==> src/rtl/adc_lvds_frame_gen_if.sv <==
// Bundle of run control, pattern selection and serial outputs for the
// AD9222-style serial ADC emulator. The generator uses the master view and
// a deserializer or testbench uses the slave view.
interface adc_lvds_frame_gen_if #(
    parameter int N_CH = 8,
    parameter int BITS = 12
);
    logic            EN;
    logic [1:0]      MODE;
    logic [BITS-1:0] PATTERN;
    logic            FCO;
    logic            DCO;
    logic [N_CH-1:0] DOUT;
    logic            FRAME_START;
    logic            ACTIVE;
    logic [15:0]     FRAME_CNT;

    modport master (
        input  EN, MODE, PATTERN,
        output FCO, DCO, DOUT, FRAME_START, ACTIVE, FRAME_CNT
    );

    modport slave (
        output EN, MODE, PATTERN,
        input  FCO, DCO, DOUT, FRAME_START, ACTIVE, FRAME_CNT
    );
endinterface

==> src/rtl/adc_lvds_frame_gen.sv <==
// Multi-channel serial-LVDS ADC emulator (AD9222 style).
// One serial bit is produced per CLK cycle on every channel, MSB first.
// FCO is high for the first half of each frame. DCO toggles every bit.
// Modes: 0 = fixed PATTERN, 1 = per-channel ramp, 2 = checkerboard, and 3.
// Optional macro ADC_PRBS_EN makes mode 3 a shared PRBS-9 source.
// Without the macro, mode 3 behaves exactly like mode 0.
module adc_lvds_frame_gen #(
    parameter int N_CH      = 8,
    parameter int BITS      = 12,
    parameter int RAMP_STEP = 1
) (
    input  logic                 CLK,
    input  logic                 RSTn,
    adc_lvds_frame_gen_if.master bus
);
    localparam int IW = $clog2(BITS);
    localparam logic [IW-1:0] LAST = IW'(BITS - 1);
    localparam logic [IW-1:0] HALF = IW'(BITS / 2);

    // Checkerboard word with MSB = 1 (1010...). BITS is even.
    function automatic logic [BITS-1:0] chk_word();
        logic [BITS-1:0] w;
        for (int i = 0; i < BITS; i++) w[i] = (i % 2) == 1;
        return w;
    endfunction

    localparam logic [BITS-1:0] CHK_A = chk_word();
    localparam logic [BITS-1:0] CHK_B = ~CHK_A;

    typedef enum logic {IDLE, SHIFT} state_t;

    state_t                     state_q, state_d;
    logic [IW-1:0]              bit_idx_q, bit_idx_d;
    logic [BITS-1:0]            ramp_cnt_q, ramp_cnt_d;
    logic                       chk_q, chk_d;        // phase of last checkerboard load, 0 = 1010..
    logic [N_CH-1:0][BITS-1:0]  sreg_q, sreg_d;
    logic                       fco_q, fco_d;
    logic                       dco_q, dco_d;
    logic [N_CH-1:0]            dout_q, dout_d;
    logic                       fs_q, fs_d;
    logic                       active_q, active_d;
    logic [15:0]                frame_cnt_q, frame_cnt_d;
`ifdef ADC_PRBS_EN
    logic [1:0]                 mode_q, mode_d;
    logic [8:0]                 lfsr_q, lfsr_d;
    logic [1:0]                 emit_mode;
`endif

    // A load only happens from IDLE or at a frame end. At a frame end the ramp
    // has just advanced and the checkerboard flips. A start from IDLE keeps the
    // ramp value and restarts the checkerboard at 1010...
    logic                       ld_phase;
    logic [BITS-1:0]            ld_ramp;
    logic [N_CH-1:0][BITS-1:0]  load_word;
    logic                       load;

    assign ld_phase = (state_q == IDLE) ? 1'b0 : ~chk_q;
    assign ld_ramp  = (state_q == IDLE) ? ramp_cnt_q : ramp_cnt_q + BITS'(1);

    // Word each channel would load at this edge, from the live MODE and PATTERN
    always_comb begin
        load_word = '0;
        for (int k = 0; k < N_CH; k++) begin
            case (bus.MODE)
                2'd1:    load_word[k] = ld_ramp + BITS'(k * RAMP_STEP);
                2'd2:    load_word[k] = ld_phase ? CHK_B : CHK_A;
                default: load_word[k] = bus.PATTERN;
            endcase
        end
    end

    // Frame sequencing: next state, shifting, frame end and reload
    always_comb begin
        state_d     = state_q;
        bit_idx_d   = bit_idx_q;
        ramp_cnt_d  = ramp_cnt_q;
        chk_d       = chk_q;
        sreg_d      = sreg_q;
        frame_cnt_d = frame_cnt_q;
        fco_d       = 1'b0;
        dco_d       = 1'b0;
        dout_d      = '0;
        fs_d        = 1'b0;
        active_d    = 1'b0;
        load        = 1'b0;
`ifdef ADC_PRBS_EN
        mode_d      = mode_q;
        lfsr_d      = lfsr_q;
        emit_mode   = mode_q;
`endif
        case (state_q)
            IDLE: begin
                if (bus.EN) load = 1'b1;
            end
            SHIFT: begin
                if (bit_idx_q == LAST) begin
                    frame_cnt_d = frame_cnt_q + 16'd1;
                    ramp_cnt_d  = ramp_cnt_q + BITS'(1);
                    if (bus.EN) load = 1'b1;
                    else        state_d = IDLE;
                end else begin
                    bit_idx_d = bit_idx_q + 1'b1;
                    for (int k = 0; k < N_CH; k++) begin
                        dout_d[k] = sreg_q[k][BITS-1];
                        sreg_d[k] = sreg_q[k] << 1;
                    end
                    fco_d    = bit_idx_d < HALF;
                    dco_d    = ~bit_idx_d[0];
                    active_d = 1'b1;
                end
            end
            default: state_d = IDLE;
        endcase

        if (load) begin
            state_d   = SHIFT;
            bit_idx_d = '0;
            chk_d     = ld_phase;
            for (int k = 0; k < N_CH; k++) begin
                dout_d[k] = load_word[k][BITS-1];
                sreg_d[k] = load_word[k] << 1;
            end
            fco_d    = 1'b1;
            dco_d    = 1'b1;
            fs_d     = 1'b1;
            active_d = 1'b1;
        end

`ifdef ADC_PRBS_EN
        // PRBS-9 (x^9 + x^5 + 1). The LFSR steps once for every bit emitted in mode 3
        if (load) begin
            mode_d    = bus.MODE;
            emit_mode = bus.MODE;
        end
        if (active_d && emit_mode == 2'd3) begin
            dout_d = {N_CH{lfsr_q[8]}};
            lfsr_d = {lfsr_q[7:0], lfsr_q[8] ^ lfsr_q[4]};
        end
`endif
    end

    // State and registered outputs. Reset aborts any frame in progress
    always_ff @(posedge CLK or negedge RSTn) begin
        if (!RSTn) begin
            state_q     <= IDLE;
            bit_idx_q   <= '0;
            ramp_cnt_q  <= '0;
            chk_q       <= 1'b0;
            sreg_q      <= '0;
            fco_q       <= 1'b0;
            dco_q       <= 1'b0;
            dout_q      <= '0;
            fs_q        <= 1'b0;
            active_q    <= 1'b0;
            frame_cnt_q <= '0;
`ifdef ADC_PRBS_EN
            mode_q      <= 2'd0;
            lfsr_q      <= 9'h1FF;
`endif
        end else begin
            state_q     <= state_d;
            bit_idx_q   <= bit_idx_d;
            ramp_cnt_q  <= ramp_cnt_d;
            chk_q       <= chk_d;
            sreg_q      <= sreg_d;
            fco_q       <= fco_d;
            dco_q       <= dco_d;
            dout_q      <= dout_d;
            fs_q        <= fs_d;
            active_q    <= active_d;
            frame_cnt_q <= frame_cnt_d;
`ifdef ADC_PRBS_EN
            mode_q      <= mode_d;
            lfsr_q      <= lfsr_d;
`endif
        end
    end

    assign bus.FCO         = fco_q;
    assign bus.DCO         = dco_q;
    assign bus.DOUT        = dout_q;
    assign bus.FRAME_START = fs_q;
    assign bus.ACTIVE      = active_q;
    assign bus.FRAME_CNT   = frame_cnt_q;
endmodule

==> src/flat_wrapper.sv <==
// flat-port wrapper written by rule: the top's interface ports become plain ports
module adc_lvds_frame_gen_flat 
#(
    parameter int N_CH      = 8,
    parameter int BITS      = 12,
    parameter int RAMP_STEP = 1
)
  (CLK, RSTn, bus_EN, bus_MODE, bus_PATTERN, bus_FCO, bus_DCO, bus_DOUT, bus_FRAME_START, bus_ACTIVE, bus_FRAME_CNT);
  adc_lvds_frame_gen_if #(.N_CH(N_CH), .BITS(BITS)) bus_i ();
  input  logic CLK;
  input  logic RSTn;
  input wire logic [$bits(bus_i.EN)-1:0] bus_EN;
  input wire logic [$bits(bus_i.MODE)-1:0] bus_MODE;
  input wire logic [$bits(bus_i.PATTERN)-1:0] bus_PATTERN;
  output wire logic [$bits(bus_i.FCO)-1:0] bus_FCO;
  output wire logic [$bits(bus_i.DCO)-1:0] bus_DCO;
  output wire logic [$bits(bus_i.DOUT)-1:0] bus_DOUT;
  output wire logic [$bits(bus_i.FRAME_START)-1:0] bus_FRAME_START;
  output wire logic [$bits(bus_i.ACTIVE)-1:0] bus_ACTIVE;
  output wire logic [$bits(bus_i.FRAME_CNT)-1:0] bus_FRAME_CNT;
  assign bus_i.EN = bus_EN;
  assign bus_i.MODE = bus_MODE;
  assign bus_i.PATTERN = bus_PATTERN;
  assign bus_FCO = bus_i.FCO;
  assign bus_DCO = bus_i.DCO;
  assign bus_DOUT = bus_i.DOUT;
  assign bus_FRAME_START = bus_i.FRAME_START;
  assign bus_ACTIVE = bus_i.ACTIVE;
  assign bus_FRAME_CNT = bus_i.FRAME_CNT;
  adc_lvds_frame_gen #(.N_CH(N_CH), .BITS(BITS), .RAMP_STEP(RAMP_STEP)) u_core (.CLK(CLK), .RSTn(RSTn), .bus(bus_i));
endmodule
==> config.mk <==
export PLATFORM = ihp-sg13g2
export DESIGN_NAME = adc_lvds_frame_gen_flat
export DESIGN_NICKNAME = d
export VERILOG_FILES = /design/src/rtl/adc_lvds_frame_gen_if.sv /design/src/rtl/adc_lvds_frame_gen.sv /design/src/flat_wrapper.sv
export SDC_FILE = /design/constraint.sdc
export NUM_CORES = 1
export LEC_CHECK = 0
export ABC_CLOCK_PERIOD_IN_PS = 2020
export BUFFER_PORTS_ARGS = -buffer_cell sg13g2_buf_1
export CORE_AREA = 20 20 208 211
export CTS_BUF_LIST = sg13g2_buf_8 sg13g2_buf_16
export CTS_CLUSTER_DIAMETER = 120
export DETAILED_ROUTE_END_ITERATION = 16
export DIE_AREA = 0 0 228 231
export PLACE_DENSITY = 0.53
export SKIP_LAST_GASP = 1
export SYNTH_ARGS = -nofsm -noshare
export SYNTH_HDL_FRONTEND = slang
export SYNTH_SLANG_ARGS = --single-unit
==> constraint.sdc <==
create_clock -name CLK -period 2.02 [get_ports CLK]
set_input_delay 0.404 -clock CLK [delete_from_list [all_inputs] [get_ports CLK]]
set_output_delay 0.404 -clock CLK [all_outputs]
set_load 0.1 [all_outputs]
==> ihp-sg13g2_excerpts/config.mk <==
# Excerpt of ihp-sg13g2/config.mk
# The design's config.mk overrides what is set with ?=.
export DONT_USE_CELLS += \
sg13g2_lgcp_1 \
sg13g2_sighold \
sg13g2_slgcp_1 \
sg13g2_dfrbp_2
export IO_PLACER_V ?= Metal2
export IO_PLACER_H ?= Metal3
export MIN_ROUTING_LAYER    ?= Metal2
export MAX_ROUTING_LAYER    ?= Metal5
==> ihp-sg13g2_excerpts/tech.lef <==
# Excerpt of ihp-sg13g2/lef/sg13g2_tech.lef
LAYER Metal1
  TYPE ROUTING ;
  DIRECTION HORIZONTAL ;
  PITCH 0.42 ;
  WIDTH 0.16 ;
END Metal1
LAYER Metal2
  TYPE ROUTING ;
  DIRECTION VERTICAL ;
  PITCH 0.48 ;
  WIDTH 0.20 ;
END Metal2
LAYER Metal3
  TYPE ROUTING ;
  DIRECTION HORIZONTAL ;
  PITCH 0.42 ;
  WIDTH 0.20 ;
END Metal3
LAYER Metal4
  TYPE ROUTING ;
  DIRECTION VERTICAL ;
  PITCH 0.48 ;
  WIDTH 0.20 ;
END Metal4
LAYER Metal5
  TYPE ROUTING ;
  DIRECTION HORIZONTAL ;
  PITCH 0.42 ;
  WIDTH 0.20 ;
END Metal5
# Excerpt of ihp-sg13g2/lef/sg13g2_stdcell.lef
SITE CoreSite
  CLASS CORE ;
  SIZE 0.48 BY 3.78 ;
END CoreSite
==> ihp-sg13g2_excerpts/setRC.tcl <==
# Excerpt of ihp-sg13g2/setRC.tcl
# kohm/um and pF/um, for estimates until the routed wires are extracted.
set_layer_rc -layer Metal2 -resistance 2.53519E-03 -capacitance 1.69121E-04
set_layer_rc -layer Metal3 -resistance 1.54329E-03 -capacitance 1.82832E-04
set_layer_rc -layer Metal4 -resistance 6.31424E-04 -capacitance 1.66454E-04
set_layer_rc -layer Metal5 -resistance 6.84051E-04 -capacitance 8.57431E-05
set_wire_rc -signal -resistance 2.07259E-03 -capacitance 1.73072E-04
set_wire_rc -clock -resistance 2.48603E-03 -capacitance 1.44812E-04
==> ihp-sg13g2_excerpts/cells.lib <==
/* An excerpt, not the whole library; the values are those that the flow read. It holds, for a
   selection of cell families, the type with the most instances after synthesis of the first run. It
   also covers part of the worst setup path after layout of the first run. Delay tables are given
   for some arcs of that path. Of an arc's conditions, only those that set its delay on the path are
   kept. Everything else is left out. */
/* ihp-sg13g2/lib/sg13g2_stdcell_typ_1p20V_25C.lib */
library (sg13g2_stdcell_typ_1p20V_25C) {
  delay_model : table_lookup;
  capacitive_load_unit (1,pf);
  leakage_power_unit : "1pW";
  time_unit : "1ns";
  voltage_unit : "1V";
  nom_temperature : 25;
  nom_voltage : 1.2;
  operating_conditions (sg13g2_stdcell_typ_1p20V_25C) {
    process : 1;
    temperature : 25;
    voltage : 1.2;
  }
  lu_table_template (TIMING_DELAY_7x7ds1) {
    variable_1 : input_net_transition;
    variable_2 : total_output_net_capacitance;
  }
  cell (sg13g2_a221oi_1) {
    area : 14.5152;
    pin (Y) {
      direction : "output";
      function : "!((A1*A2)+(B1*B2)+C1)";
      timing () {
        related_pin : "B2";
        timing_sense : negative_unate;
        timing_type : combinational;
        when : "(A1 * !A2 * B1 * !C1)";
        cell_rise (TIMING_DELAY_7x7ds1) {
          index_1 ("0.0186, 0.0966, 0.174, 0.3294, 0.6408, 1.263, 2.5074");
          index_2 ("0.001, 0.0234, 0.039, 0.0648, 0.108, 0.18, 0.3");
          values ( \
            "0.107336, 0.3069, 0.444153, 0.670791, 1.05023, 1.68157, 2.73412", \
            "0.136267, 0.33759, 0.475176, 0.70241, 1.08132, 1.71433, 2.76564", \
            "0.157489, 0.364341, 0.502094, 0.729024, 1.10886, 1.74051, 2.79396", \
            "0.190059, 0.415989, 0.55627, 0.784059, 1.16386, 1.79589, 2.8489", \
            "0.23475, 0.5061, 0.657984, 0.894278, 1.27707, 1.90975, 2.9628", \
            "0.292029, 0.639331, 0.81966, 1.08393, 1.48967, 2.13348, 3.18669", \
            "0.375875, 0.83052, 1.06028, 1.38107, 1.84952, 2.54799, 3.6347" \
          );
        }
      }
    }
    pin (A1) {
      direction : "input";
      capacitance : 0.00296655;
    }
    pin (A2) {
      direction : "input";
      capacitance : 0.00300247;
    }
    pin (B1) {
      direction : "input";
      capacitance : 0.00292453;
    }
    pin (B2) {
      direction : "input";
      capacitance : 0.00302059;
    }
    pin (C1) {
      direction : "input";
      capacitance : 0.0028559;
    }
  }
  cell (sg13g2_buf_1) {
    area : 7.2576;
    cell_leakage_power : 110.317;
    pin (X) {
      direction : "output";
      function : "A";
    }
    pin (A) {
      direction : "input";
      capacitance : 0.00226339;
    }
  }
  cell (sg13g2_dfrbpq_1) {
    area : 48.9888;
    cell_leakage_power : 510.516;
    pin (Q) {
      direction : "output";
      function : "IQ";
    }
    pin (CLK) {
      direction : "input";
      capacitance : 0.00276968;
    }
    pin (D) {
      direction : "input";
      capacitance : 0.00141962;
    }
    pin (RESET_B) {
      direction : "input";
      capacitance : 0.00508666;
    }
    ff (IQ,IQN) {
      clear : "RESET_B'";
      clocked_on : "CLK";
      next_state : "D";
    }
  }
  cell (sg13g2_nand2_1) {
    area : 7.2576;
    cell_leakage_power : 81.2456;
    pin (Y) {
      direction : "output";
      function : "!(A*B)";
    }
    pin (A) {
      direction : "input";
      capacitance : 0.00288593;
    }
    pin (B) {
      direction : "input";
      capacitance : 0.00297812;
    }
  }
  cell (sg13g2_nand3_1) {
    area : 9.072;
    pin (Y) {
      direction : "output";
      function : "!(A*B*C)";
      timing () {
        related_pin : "C";
        timing_sense : negative_unate;
        timing_type : combinational;
        cell_fall (TIMING_DELAY_7x7ds1) {
          index_1 ("0.0186, 0.0966, 0.174, 0.3294, 0.6408, 1.263, 2.5074");
          index_2 ("0.001, 0.0234, 0.039, 0.0648, 0.108, 0.18, 0.3");
          values ( \
            "0.0571511, 0.192513, 0.285443, 0.439264, 0.696317, 1.12471, 1.839", \
            "0.0828929, 0.223763, 0.317191, 0.471129, 0.728545, 1.15743, 1.87152", \
            "0.099889, 0.250183, 0.344842, 0.499122, 0.756678, 1.18554, 1.8998", \
            "0.123249, 0.295429, 0.395541, 0.55316, 0.811579, 1.24064, 1.95658", \
            "0.153729, 0.37037, 0.482429, 0.65214, 0.919915, 1.35218, 2.06685", \
            "0.191117, 0.4857, 0.621321, 0.817591, 1.11162, 1.56554, 2.29138", \
            "0.248953, 0.650458, 0.832689, 1.07665, 1.42319, 1.93123, 2.70611" \
          );
        }
      }
    }
    pin (A) {
      direction : "input";
      capacitance : 0.00287977;
    }
    pin (B) {
      direction : "input";
      capacitance : 0.00300949;
    }
    pin (C) {
      direction : "input";
      capacitance : 0.00297917;
    }
  }
  cell (sg13g2_o21ai_1) {
    area : 9.072;
    cell_leakage_power : 126.64;
    pin (Y) {
      direction : "output";
      function : "!((A1+A2)*B1)";
    }
    pin (A1) {
      direction : "input";
      capacitance : 0.00337155;
    }
    pin (A2) {
      direction : "input";
      capacitance : 0.0033406;
    }
    pin (B1) {
      direction : "input";
      capacitance : 0.00320963;
    }
  }
  cell (sg13g2_xnor2_1) {
    area : 14.5152;
    pin (Y) {
      direction : "output";
      function : "!(A^B)";
      timing () {
        related_pin : "B";
        timing_sense : non_unate;
        timing_type : combinational;
        cell_rise (TIMING_DELAY_7x7ds1) {
          index_1 ("0.0186, 0.0966, 0.174, 0.3294, 0.6408, 1.263, 2.5074");
          index_2 ("0.001, 0.0234, 0.039, 0.0648, 0.108, 0.18, 0.3");
          values ( \
            "0.04714, 0.18021, 0.270233, 0.418857, 0.667403, 1.08137, 1.77114", \
            "0.0754391, 0.216223, 0.306536, 0.455278, 0.70431, 1.11826, 1.80917", \
            "0.0931871, 0.250497, 0.341779, 0.490536, 0.739384, 1.15429, 1.84316", \
            "0.117208, 0.310498, 0.410206, 0.56315, 0.812356, 1.22616, 1.91621", \
            "0.149833, 0.402467, 0.524303, 0.697577, 0.959387, 1.37655, 2.06584", \
            "0.191337, 0.52849, 0.685582, 0.903255, 1.20989, 1.66133, 2.36013", \
            "0.243792, 0.692733, 0.905899, 1.19166, 1.58563, 2.13011, 2.91259" \
          );
        }
      }
    }
    pin (A) {
      direction : "input";
      capacitance : 0.00562179;
    }
    pin (B) {
      direction : "input";
      capacitance : 0.00508831;
    }
  }
}
# After elaboration in Yosys (flattened, before gate mapping)
# Cells that the tools add are included.
# Widths: inputs -> output; s select.
# totals
ff_bits	142
word_cells	75
output_inout_bits	28
# classes
eq_ne	4
bitwise	3
mux	36
n_reduce_logical	3
order_cmp	1
n_addsub	10
# op_table
op	count
$mux 96	3
$pmux 12 s2	8
$add 12x3->12 const B	4
$add 12x1->12 const B	2
$add 12x2->12 const B	2
$mux 12	2
$mux 8	3
$add 16x1->16 const B	1
$mux 1	16
$mux 4	3
$add 4x1->4 const B	1
$eq 4x4->1 const B	1
$lt 4x3->1 const B	1
$reduce_and 2->1	2
$not 1->1	3
$eq 2x1->1 const B	1
$eq 2x2->1 const B	1
$ne 2x1->1 const B	1
$pmux 1 s2	1
$reduce_bool 2->1	1

# Logic depth before layout (Yosys ltp)
# Gate-level depths: netlist of the first run.
# logic_depth
word_depth	5
ltp_mapped	11

# Worst setup path after synthesis of the first run
# No wires, ideal clock.
# synth_timing
kind	reg-to-reg
start	register u_core.bus.ACTIVE (netlist name)
end	register u_core.dout_q[5], in the netlist u_core.bus.DOUT[5]
path_stages_with_launch	10
path_buffers	3
arrival_ps	1736
path_slack_ps	164
path_cell_list	dfrbpq_1 > buf_8 > and3_1 > buf_4 > nand4_1 > a221oi_1 > buf_2 > nand4_1 > or4_1 > nand3_1
# synth_rtl
item	line_no	source
end signal, assigned	adc_lvds_frame_gen.sv:168	dout_q <= dout_d;
end, declared	adc_lvds_frame_gen.sv:39	logic [N_CH-1:0] dout_q, dout_d;

# Use of the excerpt's cells after synthesis of the first run
# synth_cell_usage
cell_type	count	total_area_um2
dfrbpq_1	123	6025.6
nand2_1	123	892.7
o21ai_1	120	1088.6
buf_1	71	515.3
xnor2_1	56	812.9
nand3_1	35	317.5
a221oi_1	21	304.8
types not in the excerpt (24)	387	3886.6
all cells	936	13844.1

# Cell delays on the worst setup path of the routed design of the first run
# Extracted parasitics: loads include the wires, and delays are computed at the effective capacitance, not at the whole load.
# layout_launch
kind	reg-to-reg
launch_clock_arrival_ns	0.3646
# layout_path_arcs
cell_type	arc	edges	input_wire_delay_ns	input_slew_ns	output_load_pF	cell_delay_ns	t_out_ns
dfrbpq_1	CLK to Q	rise to rise	0.0000	0.0228	0.0291	0.2392	0.6039
buf_1	A to X	rise to rise	0.0003	0.1236	0.0320	0.1807	0.7849
nand3_1	C to Y	rise to fall	0.0002	0.1364	0.0249	0.2462	1.0312
nor3_1	B to Y	fall to rise	0.0003	0.2278	0.0056	0.1659	1.1974
xnor2_1	B to Y	rise to rise	0.0000	0.1319	0.0263	0.2484	1.4458
buf_1	A to X	rise to rise	0.0002	0.2424	0.0267	0.1940	1.6400
xor2_1	B to X	rise to rise	0.0003	0.1160	0.0038	0.1278	1.7680
nand2_1	B to Y	rise to fall	0.0000	0.0821	0.0054	0.0753	1.8433
a221oi_1	B2 to Y	fall to rise	0.0001	0.0616	0.0027	0.1385	1.9819
# layout_path_end
arrival_ns	1.9819
required_ns	2.2477
path_slack_ns	0.2658

==> results of run 1 <==
[worst min-delay path by stage]
stage | startpoint | to | slack, ns | depth (start not counted)
finish | u_core.bus.FRAME_CNT[15]$_DFFE_PN0P_ | u_core.bus.FRAME_CNT[15]$_DFFE_PN0P_ | 0.27 | 1
global route | u_core.sreg_q[9]$_DFFE_PN0P_ | u_core.sreg_q[10]$_DFFE_PN0P_ | 0.30 | 2
CTS | u_core.bus.FRAME_CNT[15]$_DFFE_PN0P_ | u_core.bus.FRAME_CNT[15]$_DFFE_PN0P_ | 0.28 | 1
detailed placement | u_core.bus.FRAME_CNT[15]$_DFFE_PN0P_ | u_core.bus.FRAME_CNT[15]$_DFFE_PN0P_ | 0.27 | 1
global placement | u_core.bus.FRAME_CNT[15]$_DFFE_PN0P_ | u_core.bus.FRAME_CNT[15]$_DFFE_PN0P_ | 0.27 | 1
floorplan | u_core.sreg_q[11]$_DFFE_PN0P_ | u_core.bus.DOUT[0]$_DFF_PN0_ | 0.26 | 2
[kinds of logic after synthesis]
| group | after synthesis | synth area share, % |
|---|---|---|
| flops | 123 | 43.52 |
| buf+inv | 135 | 7.864 |
| compound gates | 237 | 17.25 |
| mux | 9 | 1.180 |
| xor+xnor | 77 | 8.073 |
| simple gates | 355 | 22.11 |
[sequential cells by signal, indices dropped and copies added (netlist names)]
name                    flops
u_core.sreg_q              78
u_core.bus.FRAME_CNT       16
u_core.ramp_cnt_q          12
u_core.bus.DOUT             8
u_core.bit_idx_q            4
u_core.bus.ACTIVE           1
u_core.bus.DCO              1
u_core.bus.FCO              1
u_core.bus.FRAME_START      1
u_core.chk_q                1
[layout make-up]
class / instances / share of cell area [%]
repair buffers: 189 / 8.819
inverters: 39 / 1.335
flip-flops and latches: 123 / 37.89
multi-input cells: 678 / 42.33
clock inverters: 5 / 0.1711
clock buffers: 49 / 9.458
[layer usage]
metal   share of wire, %  wire (microns)  GRT usage, %  up-vias
Metal1                 -               -             -     3611
Metal2                50           16690         20.16     3397
Metal3                46           15260         14.03      197
Metal4               3.8            1273        0.2295        0
Metal5                 0               0             0        -
[power breakdown]
part | internal [mW] | switching, mW
combinational | 1.03 | 2.22
clock | 2.35 | 0.956
sequential | 4.63 | 0.355
total | 8.01 | 3.53
[per-stage QoR]
stage | worst slack (ns) | std cells
after floorplan | 0.1645 | 936
after global placement | 0.2862 | 1029
after detailed placement | 0.2812 | 1029
after CTS | 0.2522 | 1083
after global routing | 0.08884 | 1083
final | 0.2658 | 1083
[cells in the final DEF (no fill, tap or decap), drive strengths merged, types with 5 or more instances in the layout]
master | Yosys | final
nor3 | 43 | 43
or4 | 7 | 7
buf | 96 | 238
and3 | 5 | 5
xnor2 | 56 | 56
dfrbpq | 123 | 123
nand3 | 35 | 35
nand3b | 5 | 5
a21o | 13 | 13
a22oi | 43 | 43
and4 | 6 | 6
nand2 | 123 | 123
and2 | 13 | 13
nor2 | 65 | 65
o21ai | 120 | 120
xor2 | 21 | 21
nand2b | 12 | 12
a21oi | 40 | 40
inv | 39 | 44
nand4 | 17 | 17
a221oi | 21 | 21
or2 | 13 | 13
mux2 | 9 | 9
==> impl_metrics.py, run 1 <==
metrics = {
    "timing": {
        "finalCritPeriodShare_pct": 86.84,
        "holdWs_ns": 0.2725,
        "setup_viol": 0,
        "max_freq_ghz": 0.5701,
        "rsz0062_at_grt": "no",
        "hold_viol": 0,
        "drv_slew": 0,
        "final.setup.tns_ns": 0,
        "relSlewSlack_pct": 81.84,
        "fin_crit_ns": 1.754,
        "drv_fanout": 1,
        "worst_pin_slew_ns": 0.4554,
        "clock_skew_ns": 0.006574,
    },
    "worst_setup_path": {
        "cp.depth": 8,
        "path_max_fanout": 7,
        "crit_chain": "buf_1 > nand3_1 > nor3_1 > xnor2_1 > buf_1 > xor2_1 > nand2_1 > a221oi_1",
        "crit_buf_inv": 2,
        "cp_data_required_time_ns": 2.25,
        "crit_path_max_incr_delay_ns": 0.25,
        "reg2reg_depth": 8,
        "cp-endpoint": "u_core.sreg_q[56]$_DFFE_PN0P_",
        "cp-start-kind": "register",
        "critPathKind": "register to register",
        "r2r_setup_slack_ns": 0.27,
        "critPathLaunch": "u_core.bus.ACTIVE$_DFF_PN0_",
        "cp_common_cell": "buf_1",
        "cpLargestDelayFamily": "simple AND/OR/NAND/NOR gates",
        "cp-end-kind": "register",
        "worstReg2RegEnd": "u_core.sreg_q[56]$_DFFE_PN0P_",
        "cp.arrival_ns": 1.98,
        "crit_slowest_cell": "nand3_1",
        "rr_startpoint": "u_core.bus.ACTIVE$_DFF_PN0_",
    },
    "run": {
        "drv_cap": 0,
    },
    "pwr": {
        "ir_drop_v": 0.01492,
        "power_mw": 11.54,
        "p_per_area_nw_per_um2": 725.7,
        "p_leak_nw": 1255,
    },
    "status": {
        "outcome": "complete, but fails checks",
        "violations": "max-fanout violations",
    },
    "cells_and_area": {
        "drive_above_1_share_pct": 5.817,
        "fillCellCount": 2140,
        "register_area_sq_um": 6026,
        "multi_input_area_sq_um": 6731,
        "syn_to_final_growth_pct": 14.86,
        "n_antenna_cell": 0,
        "final_net_count": 1097,
        "final_core_util_pct": 45.75,
        "final_area_sq_um": 15900,
    },
    "synth": {
        "ys_ff_latch": 123,
        "synth_top_cell_by_area": "dfrbpq_1",
        "synth_top_area_share_pct": 43.52,
        "synth_common_cells": "dfrbpq_1 (123), nand2_1 (123), o21ai_1 (120)",
        "yosysWarningCount": 1,
        "yosys_most_used_dff": "dfrbpq_1",
        "synth_cells": 936,
        "syn_area_sq_um": 13850,
        "synth_fp_nets": 953,
        "avgSynthCellArea_sq_um": 14.79,
        "synthTopCellsByArea": "dfrbpq_1 (44%), o21ai_1 (7.9%), nand2_1 (6.4%)",
        "ys_seq_area_share_pct": 43.52,
        "synthDistinctLibCells": 31,
    },
    "global_route": {
        "track_usage_pct": 8.457,
        "grt_pass1_vias": 7356,
        "grt_max_degree": 17,
        "grt_pass1_wl_mm": 51.11,
        "gr-total-overflow": 0,
        "antenna_found_initial": 0,
    },
    "clock_network": {
        "hold_buffers": 0,
        "cts_setup_buffers": 0,
        "cts_root_buf": "buf_8",
        "clock_sink_count": 123,
        "cts_buffers": 49,
        "htreeDepth": 5,
        "cts_resized": 0,
        "cts_tree": "done",
        "clk_pin_slew_ns": 0.02,
        "clk_path_buf_depth": 3,
        "clk_latency_ns": 0.37,
    },
    "routing": {
        "drt-vias-per-instance": 6.653,
        "postRouteAntennaNets": 0,
        "drtPass1Iterations": 5,
        "detail_route.wl_per_cell_microns": 30.68,
        "drc": 0,
        "drt_first_iter_violations": 558,
        "vias": 7205,
        "wirelength_mm": 33.23,
    },
    "die": {
        "core_area_sq_um": 34760,
        "die_h_microns": 231,
        "rows": 49,
        "num_tap_cells": 0,
        "ios": 45,
        "die-width_microns": 228,
        "dieArea_sq_um": 52670,
        "initial_core_util_pct": 39.83,
    },
    "placed_design": {
        "gp_congestion": 0.4851,
        "place_area_sq_um": 14370,
        "io_buffers": 44,
        "dp_hpwl_mm": 25.96,
    },
    "min_path": {
        "hold_path_class": "register to register",
    },
}
Note: power is estimated with default switching activity, not from simulation.
==> run 2: changes to the inputs <==
--- a/config.mk
+++ b/config.mk
@@ -7,12 +7,14 @@
 export LEC_CHECK = 0
 export ABC_CLOCK_PERIOD_IN_PS = 2020
 export BUFFER_PORTS_ARGS = -buffer_cell sg13g2_buf_1
+export CELL_PAD_IN_SITES_DETAIL_PLACEMENT = 1
+export CELL_PAD_IN_SITES_GLOBAL_PLACEMENT = 2
 export CORE_AREA = 20 20 208 211
 export CTS_BUF_LIST = sg13g2_buf_8 sg13g2_buf_16
 export CTS_CLUSTER_DIAMETER = 120
 export DETAILED_ROUTE_END_ITERATION = 16
 export DIE_AREA = 0 0 228 231
-export PLACE_DENSITY = 0.53
+export PLACE_DENSITY = 0.77
 export SKIP_LAST_GASP = 1
 export SYNTH_ARGS = -nofsm -noshare
 export SYNTH_HDL_FRONTEND = slang
==> run 2 against run 1 <==
The run still ends with max-fanout violations unresolved. Critical path depth unchanged. Worst hold slack worse by 0.0011 ns. Global-route usage up 0.66 points. Combinational power up 3%. Cell count down 0.65%. Worst setup slack worse by 0.055 ns. Sequential power about the same. First-iteration DRC count down 30%. Register-to-register slack worse by 0.06 ns. Design area about the same. Largest cell class unchanged.
==> impl_metrics.py, run 2 (synthesis gave the netlist of run 1 again) <==
metrics = {
    "timing": {
        "hold_viol": 0,
        "drv_slew": 0,
        "fin_crit_ns": 1.810,
        "worst_pin_slew_ns": 0.4600,
        "finalCritPeriodShare_pct": 89.58,
        "final.setup.tns_ns": 0,
        "rsz0062_at_grt": "no",
        "max_freq_ghz": 0.5526,
        "drv_fanout": 1,
        "setup_viol": 0,
        "clock_skew_ns": 0.008468,
        "relSlewSlack_pct": 81.66,
    },
    "routing": {
        "detail_route.wl_per_cell_microns": 33.33,
        "postRouteAntennaNets": 0,
        "drtPass1Iterations": 5,
        "drc": 0,
        "vias": 7250,
        "wirelength_mm": 35.87,
        "drt_first_iter_violations": 392,
        "drt-vias-per-instance": 6.738,
    },
    "placed_design": {
        "io_buffers": 44,
        "dp.cells": 1019,
        "gp_congestion": 0.4762,
        "dp_hpwl_mm": 27.67,
    },
    "pwr": {
        "p_per_area_nw_per_um2": 733.2,
        "ir_drop_v": 0.009045,
        "p_leak_nw": 1172,
        "power_mw": 11.65,
    },
    "cells_and_area": {
        "final_cell_mix": "buf_1 (162), nand2_1 (123), dfrbpq_1 (123)",
        "syn_to_final_growth_pct": 14.78,
        "final_common_cell": "buf_1",
        "n_antenna_cell": 0,
        "regMostFlops": "u_core.sreg_q",
        "largest_reg_flops": 78,
        "final_net_count": 1090,
        "drive_above_1_share_pct": 6.691,
        "finalNonFillerCells": 1076,
    },
    "worst_setup_path": {
        "cpLargestDelayFamily": "simple AND/OR/NAND/NOR gates",
        "cp-end-kind": "register",
        "crit_chain": "buf_2 > nand3_1 > buf_1 > nor3_1 > o21ai_1 > nor3_1 > a221oi_1 > nor3_1",
        "crit_path_max_incr_delay_ns": 0.25,
        "cp_common_cell": "nor3_1",
        "crit_buf_inv": 2,
        "path_max_fanout": 7,
        "cp.arrival_ns": 2.04,
        "critPathKind": "register to register",
        "cp-start-kind": "register",
        "cp_data_required_time_ns": 2.25,
        "crit_slowest_cell": "dfrbpq_1",
    },
    "global_route": {
        "grt_max_degree": 17,
        "grt_pass1_vias": 7714,
        "grt_use_metal4_pct": 0.04917,
        "grt_pass1_wl_mm": 54.81,
        "busiest_layer": "Metal2",
        "grt_util_metal3_pct": 14.61,
        "gr-total-overflow": 0,
        "use_metal2_pct": 22.58,
        "antenna_found_initial": 0,
        "track_usage_pct": 9.116,
    },
    "clock_network": {
        "cts_resized": 0,
        "htreeDepth": 5,
        "clock_sink_count": 123,
        "hold_buffers": 0,
        "cts_root_buf": "buf_8",
        "clk_pin_slew_ns": 0.02,
        "cts_setup_buffers": 0,
        "clk_path_buf_depth": 3,
        "clk_latency_ns": 0.37,
        "cts_tree": "done",
        "cts_buffers": 49,
    },
    "status": {
        "violations": "max-fanout violations",
        "outcome": "complete, but fails checks",
    },
    "die": {
        "initial_core_util_pct": 39.83,
        "num_tap_cells": 0,
        "core_area_sq_um": 34760,
        "ios": 45,
        "dieArea_sq_um": 52670,
        "die-width_microns": 228,
        "die_h_microns": 231,
        "rows": 49,
    },
    "min_path": {
        "hold_path_class": "register to register",
    },
    "run": {
        "drv_cap": 0,
    },
}
## run 2: cell types whose count changed in the layout (fill, tap and decap cells not counted), sizes merged
cell / delta
buf: -7
## run 2: through the flow
stage          util (%)  hold WS, ns  setup WS, ns  cell area, sq um
3_5_place_dp      41.25       0.2691        0.1673             14340
4_1_cts           45.65       0.2760        0.1717             15870
6_report          45.72       0.2713        0.2104             15890
2_1_floorplan         -       0.2626        0.1645             13850
3_3_place_gp      41.25       0.2647        0.1988             14340
5_1_grt           45.72       0.2936       0.01034             15890
## run 2: final cells by class
type / instances / area [sq um]
repair buffers: 182 / 1392
fillers: 2439 / 18870
flip-flops and latches: 123 / 6026
inverters: 39 / 212.3
clock buffers: 49 / 1504
multi-input cells: 678 / 6731
clock inverters: 5 / 27.22
## run 2: power by group
part	total (mW)	internal [mW]	switching, mW
Sequential	4.98	4.63	0.348
Combinational	3.34	1.05	2.30
Clock	3.33	2.35	0.982
Total	11.7	8.03	3.63
## run 2: worst paths after layout
| path | slack (ns) | end | depth (start not counted) | start |
|---|---|---|---|---|
| worst max-delay path | 0.21 | u_core.sreg_q[19]$_DFFE_PN0P_ | 8 | u_core.bus.ACTIVE$_DFF_PN0_ |
| worst min-delay path | 0.27 | u_core.bus.FRAME_CNT[15]$_DFFE_PN0P_ | 1 | u_core.bus.FRAME_CNT[15]$_DFFE_PN0P_ |
| worst max register to register | 0.21 | u_core.sreg_q[19]$_DFFE_PN0P_ | 8 | u_core.bus.ACTIVE$_DFF_PN0_ |
| worst min register to register | 0.27 | u_core.bus.FRAME_CNT[15]$_DFFE_PN0P_ | 1 | u_core.bus.FRAME_CNT[15]$_DFFE_PN0P_ |
| max in group asynchronous | 1.03 | u_core.sreg_q[38]$_DFFE_PN0P_ | 3 | RSTn |
| min in group asynchronous | 0.64 | u_core.sreg_q[93]$_DFFE_PN0P_ | 2 | RSTn |
## run 2: worst reg2reg max path, delay by kind of cell, from the launching register on
| family | cells | stage delay (ns) |
|---|---|---|
| AO/OA/AOI/OAI | 2 | 0.34 |
| flip-flops | 1 | 0.25 |
| buffers and inverters | 2 | 0.31 |
| AND/OR/NAND/NOR | 4 | 0.77 |
## run 2: metal layers
layer   up-vias  routed length, microns
Metal1     3604                       -
Metal2     3525                   19150
Metal3      117                   16090
Metal4        4                     598
Metal5        -                      24
